--- config.mk ---
export PLATFORM = ihp-sg13g2
export DESIGN_NAME = writeback_ctrl
export DESIGN_NICKNAME = d
export VERILOG_FILES = /design/src/rtl/writeback_ctrl.sv
export SDC_FILE = /design/constraint.sdc
export NUM_CORES = 1
export LEC_CHECK = 0
export ABC_AREA = 0
export BUFFER_PORTS_ARGS = -buffer_cell sg13g2_buf_2
export CORE_AREA = 22 22 85 88
export DETAILED_ROUTE_END_ITERATION = 10
export DIE_AREA = 0 0 107 110
export PLACE_DENSITY_LB_ADDON = 0.3
export SLEW_MARGIN = 20
export SYNTH_ARGS = -nofsm -noshare
export SYNTH_HDL_FRONTEND = slang
export SYNTH_SLANG_ARGS = --single-unit
export TNS_END_PERCENT = 30
--- constraint.sdc ---
create_clock -name clk -period 1 [get_ports clk]
set_input_delay 0 -clock clk [delete_from_list [all_inputs] [get_ports clk]]
set_output_delay 0 -clock clk [all_outputs]
set_load 0.01 [all_outputs]
--- src/rtl/writeback_ctrl.sv ---
// Register write-back sequencer: accepts one request at a time, waits MEM_WAIT
// cycles for load data, then issues a single register-file write and a done pulse.
module writeback_ctrl #(
   parameter int unsigned MEM_WAIT = 2
) (
   input  logic       clk,
   input  logic       reset,
   input  logic       wb_req,
   input  logic [3:0] wb_src,
   input  logic [4:0] wb_dst,
   input  logic       wb_is_load,
   input  logic [1:0] wb_size,
   output logic       wb_busy,
   output logic       wb_done,
   output logic       wb_err,
   output logic [3:0] mem_to_reg_sel,
   output logic       reg_wr,
   output logic [4:0] reg_wr_addr,
   output logic [1:0] ls_ctrl
);

   localparam logic [3:0] C_WAIT_INIT = 4'(MEM_WAIT - 1);

   typedef enum logic [2:0] {
      S_IDLE,
      S_WAIT,
      S_WRITE,
      S_DONE,
      S_ERR
   } state_t;

   state_t     r_state, w_state_next;
   logic [3:0] r_wait_cnt, w_wait_cnt_next;
   logic [3:0] r_sel, w_sel_next;
   logic [4:0] r_addr, w_addr_next;
   logic [1:0] r_ls, w_ls_next;
   logic       r_busy, r_done, r_err, r_reg_wr;
   logic       w_illegal;

   assign w_illegal = (wb_src > 4'd8) || (wb_is_load && (wb_size == 2'b11));

   always_comb begin
      w_state_next    = r_state;
      w_wait_cnt_next = r_wait_cnt;
      w_sel_next      = r_sel;
      w_addr_next     = r_addr;
      w_ls_next       = r_ls;
      case (r_state)
         S_IDLE: begin
            if (wb_req) begin
               if (w_illegal) begin
                  w_state_next = S_ERR;
               end else begin
                  w_sel_next  = wb_src;
                  w_addr_next = wb_dst;
                  w_ls_next   = wb_size;
                  if (wb_is_load) begin
                     w_state_next    = S_WAIT;
                     w_wait_cnt_next = C_WAIT_INIT;
                  end else begin
                     w_state_next = S_WRITE;
                  end
               end
            end
         end
         S_WAIT: begin
            // Counter reads zero in the last wait cycle, so WAIT spans MEM_WAIT cycles.
            if (r_wait_cnt == 4'd0) begin
               w_state_next = S_WRITE;
            end else begin
               w_wait_cnt_next = r_wait_cnt - 4'd1;
            end
         end
         S_WRITE: w_state_next = S_DONE;
         S_DONE:  w_state_next = S_IDLE;
         S_ERR:   w_state_next = S_IDLE;
         default: w_state_next = S_IDLE;
      endcase
   end

   // Outputs are registered from the next state so they line up with the state itself.
   always_ff @(posedge clk or negedge reset) begin
      if (!reset) begin
         r_state    <= S_IDLE;
         r_wait_cnt <= 4'd0;
         r_sel      <= 4'd0;
         r_addr     <= 5'd0;
         r_ls       <= 2'b00;
         r_busy     <= 1'b0;
         r_done     <= 1'b0;
         r_err      <= 1'b0;
         r_reg_wr   <= 1'b0;
      end else begin
         r_state    <= w_state_next;
         r_wait_cnt <= w_wait_cnt_next;
         r_sel      <= w_sel_next;
         r_addr     <= w_addr_next;
         r_ls       <= w_ls_next;
         r_busy     <= (w_state_next != S_IDLE);
         r_done     <= (w_state_next == S_DONE);
         r_err      <= (w_state_next == S_ERR);
         r_reg_wr   <= (w_state_next == S_WRITE) && (w_addr_next != 5'd0);
      end
   end

   assign wb_busy        = r_busy;
   assign wb_done        = r_done;
   assign wb_err         = r_err;
   assign reg_wr         = r_reg_wr;
   assign mem_to_reg_sel = r_sel;
   assign reg_wr_addr    = r_addr;
   assign ls_ctrl        = r_ls;

endmodule
==> results.md <==
- Fin Hold WS: 0.0347 ns
- Initial Utilization: 42.4%
- I/O pin total: 30
- Minimum clock period: 1.01 ns
- Tap cells: 0
- Initial DRC Count: 45
- Post-synth cell types: 26
- Max-fanout violation count: 0
- Sequential area share after synthesis: 60.1%
- Critical Path End: r_wait_cnt[1]
- Fraction of layout cells with a size suffix above 1: 38.4%
- Pre-antenna DRT Iters: 4
- DP HPWL: 2.65 mm
- Worst path max stage delay: 0.35 ns
- Final TNS setup: -0.0127 ns
- H-tree Lvls: 2
- Core ar.: 4040 sq um
- Slew Limit Headroom: 86.8%
- Layout overhead on the synthesized area: 40.1%
- Crit. End Element: flip-flop
- Clock latency on the worst-skew pair: 0.20 ns
- Final setup vio count: 4
- Pin count of the biggest net entering global routing: 9
- Max Cap Violations: 0
- Die X: 107 um
- Antenna diodes: 0
- Final Skew: 0.00800 ns
- Worst-path cell chain: dlygate4sd3_1, buf_2, a21oi_1, nand2b_1, a221oi_1, o21ai_1, a21o_1
- Die area: 11800 sq um
- Worst-path maximum fanout: 4
- Final Wtd Congestion: 0.526
- Hold Crit Class: in2reg
- Setup slack, reg-to-reg: 0 ns
- NumNets Final: 160
- Worst EP arrival: 1.10 ns
- Max stage delay cell, worst path: dlygate4sd3_1
- Crit share post-route: 101%
- RSZ-0062 raised after global routing: yes
- First-pass GRT wire length: 5.30 mm
- Pins Over Slew Limit: 0
- Number of port buffers: 29
- Number of remaining DRC errors: 0
- Reg2Reg Depth: 6
- Reg2reg start: r_wait_cnt[2]
- Final Hold Viols: 0
- ANT nets after route: 0
- Worst slew pin tran: 0.330 ns
- Cell family with most CP delay: compound AO/OA/AOI/OAI gates
- Worst Slack Setup Final: -0.00791 ns
- Crit start category: input port
- Initial antenna violation count: 0
- DR vias/cell: 5.64
- Vias in the first global route: 831
- Peak VDD IR: 0.0116 V
- Worst-path clk slew: 0.07 ns
- Net Count, Synth: 95
- Die Y: 110 um
- Syn Inst Count: 80
- Worst path required time: 1.10 ns
- Post-synthesis cell area: 1710 sq um
- CTS sink cnt: 21
- Syn. warnings: 1
- Post-Syn Area per Cell: 21.4 sq um
- Fillers: 210
- Cell Pwr Density: 1270 nW/um^2
- Grt total ovfl: 0
- Final non-filler cell area: 2400 sq um
- Root Driver: buf_2
- WL per Instance: 26.0 um
- #FFs+latches synth: 21
- Setup CP Type: in2reg
- Leakage: 120 nW
- Number of buffers created by CTS: 5
- Achievable frequency: 0.992 GHz
- Placed cell area: 2060 sq um
- FF-to-FF End: wb_busy
- CP Launch Point: wb_req
- Std-Cell Rows: 17
- Failing checks: negative setup slack
- CTS tree: built
- Outcome: finished, violations left
- Crit path depth: 7
- Final WL: 3.80 mm
- Clock Tree Buf Depth: 2
- Worst Path Buf+Inv: 2
- GR Util All Layers: 4.34%
- Vias: 823
sequential cells by signal (all words and copies together), names as in the netlist:
register and count:
wb_done 1, r_state 2, reg_wr_addr 5, mem_to_reg_sel 4, r_wait_cnt 4, ls_ctrl 2
reg_wr 1, wb_busy 1, wb_err 1
where the power goes:
group / total [mW] / internal [mW] / switching [mW]
sequential: 1.73 / 1.60 / 0.126
clock: 0.293 / 0.109 / 0.184
combinational: 1.03 / 0.556 / 0.479
worst min path at each step:
| stage | from | end | slack [ns] | cells after the start |
|---|---|---|---|---|
| after detailed placement | wb_req | wb_err | 0.20 | 3 |
| after global routing | wb_src[2] | mem_to_reg_sel[2] | 0.01 | 2 |
| after floorplan | reset | ls_ctrl[0] | 0.1 | 0 |
| final | wb_src[2] | mem_to_reg_sel[2] | 0.03 | 2 |
| after global placement | wb_req | wb_err | 0.19 | 3 |
| after CTS | wb_size[0] | ls_ctrl[0] | 0.005 | 2 |
through the flow:
step	utilization, %	setup WS [ns]	total power [mW]	std cells
after global routing	59.4	-0.0669	3.21	146
after detailed placement	50.9	-0.00854	2.64	122
after CTS	56.4	0.00956	2.96	139
after floorplan	-	0.0111	2.22	80
final	59.4	-0.00791	3.06	146
after global placement	50.9	-0.0178	2.61	122
timing repair:
action	CTS	global route
resized for setup	5	12
hold buffers	9	2
setup endpoints to repair	8	16
endpoints found under the hold margin	9	2
setup buffers	0	5
pin swaps	3	12
per-layer routing:
metal / routed length [um] / vias to the layer above / share of wire [%] / global-route usage (%)
Metal1: - / 429 / - / -
Metal2: 2260 / 375 / 59 / 11.5
Metal3: 1430 / 19 / 38 / 6.40
Metal4: 108 / 0 / 2.8 / 0
Metal5: 0 / - / 0 / 0
cell usage after synthesis:
library cell	instances	area [sq um]
buf_2	1	9.07
a221oi_1	2	29.0
nor4_1	2	21.8
or2_2	1	10.9
and2_1	2	18.1
a21oi_1	3	27.2
dfrbpq_1	21	1030
inv_2	1	7.26
nand2_1	5	36.3
nor3_1	3	27.2
mux2_2	1	20.0
nor3_2	2	32.7
nor2_2	1	10.9
nand2b_1	2	18.1
and4_1	1	14.5
mux2_1	10	181
nor2b_1	3	27.2
o21ai_1	4	36.3
nor4_2	1	21.8
nor2_1	3	21.8
nand3_1	1	9.07
a21o_1	2	25.4
or4_1	1	14.5
nand3b_1	1	12.7
buf_8	1	23.6
inv_1	5	27.2
area by class of cell:
cell class | count | area [sq um] | share of cell area (%)
Timing Repair Buffer | 60 | 624 | 26.0
Clock inverter | 3 | 16.3 | 0.680
Inverter | 6 | 34.5 | 1.44
Clock buffer | 5 | 45.4 | 1.89
Multi-Input combinational cell | 51 | 646 | 26.9
Sequential cell | 21 | 1030 | 43.1
cell families (layout without fill, tap and decap cells):
kind of cell           count (synthesis)  count (layout)  share of synthesized area, %
AO/OA/AOI/OAI                         11              11                          6.89
flip-flops                            21              21                          60.1
buffers and inverters                  8              74                          3.92
multiplexers                          11              11                          11.8
AND/OR/NAND/NOR                       29              29                          17.4
worst register-to-register path: stages, from the launching register on:
cell,delay (ns)
dfrbpq_1,0.21
nor2_2,0.05
nor2b_2,0.09
buf_1,0.08
a221oi_1,0.24
buf_1,0.12
nand3b_1,0.09
cells in the final DEF (no fill, tap or decap):
master / count
buf_2: 36
dfrbpq_1: 18
buf_1: 16
dlygate4sd3_1: 11
mux2_1: 10
inv_1: 8
o21ai_1: 4
nor2_2: 4
nand2_1: 4
nor3_2: 3
a21oi_1: 3
dfrbpq_2: 3
nor3_1: 2
nand2b_1: 2
a221oi_1: 2
nor2b_1: 2
nor4_1: 2
a21o_1: 2
buf_8: 2
nand3_1: 1
and2_2: 1
or2_2: 1
nor2b_2: 1
inv_2: 1
and4_2: 1
nand2_2: 1
nand3b_1: 1
and2_1: 1
or4_1: 1
nor4_2: 1
mux2_2: 1
Note: power is estimated with default switching activity, not from simulation.
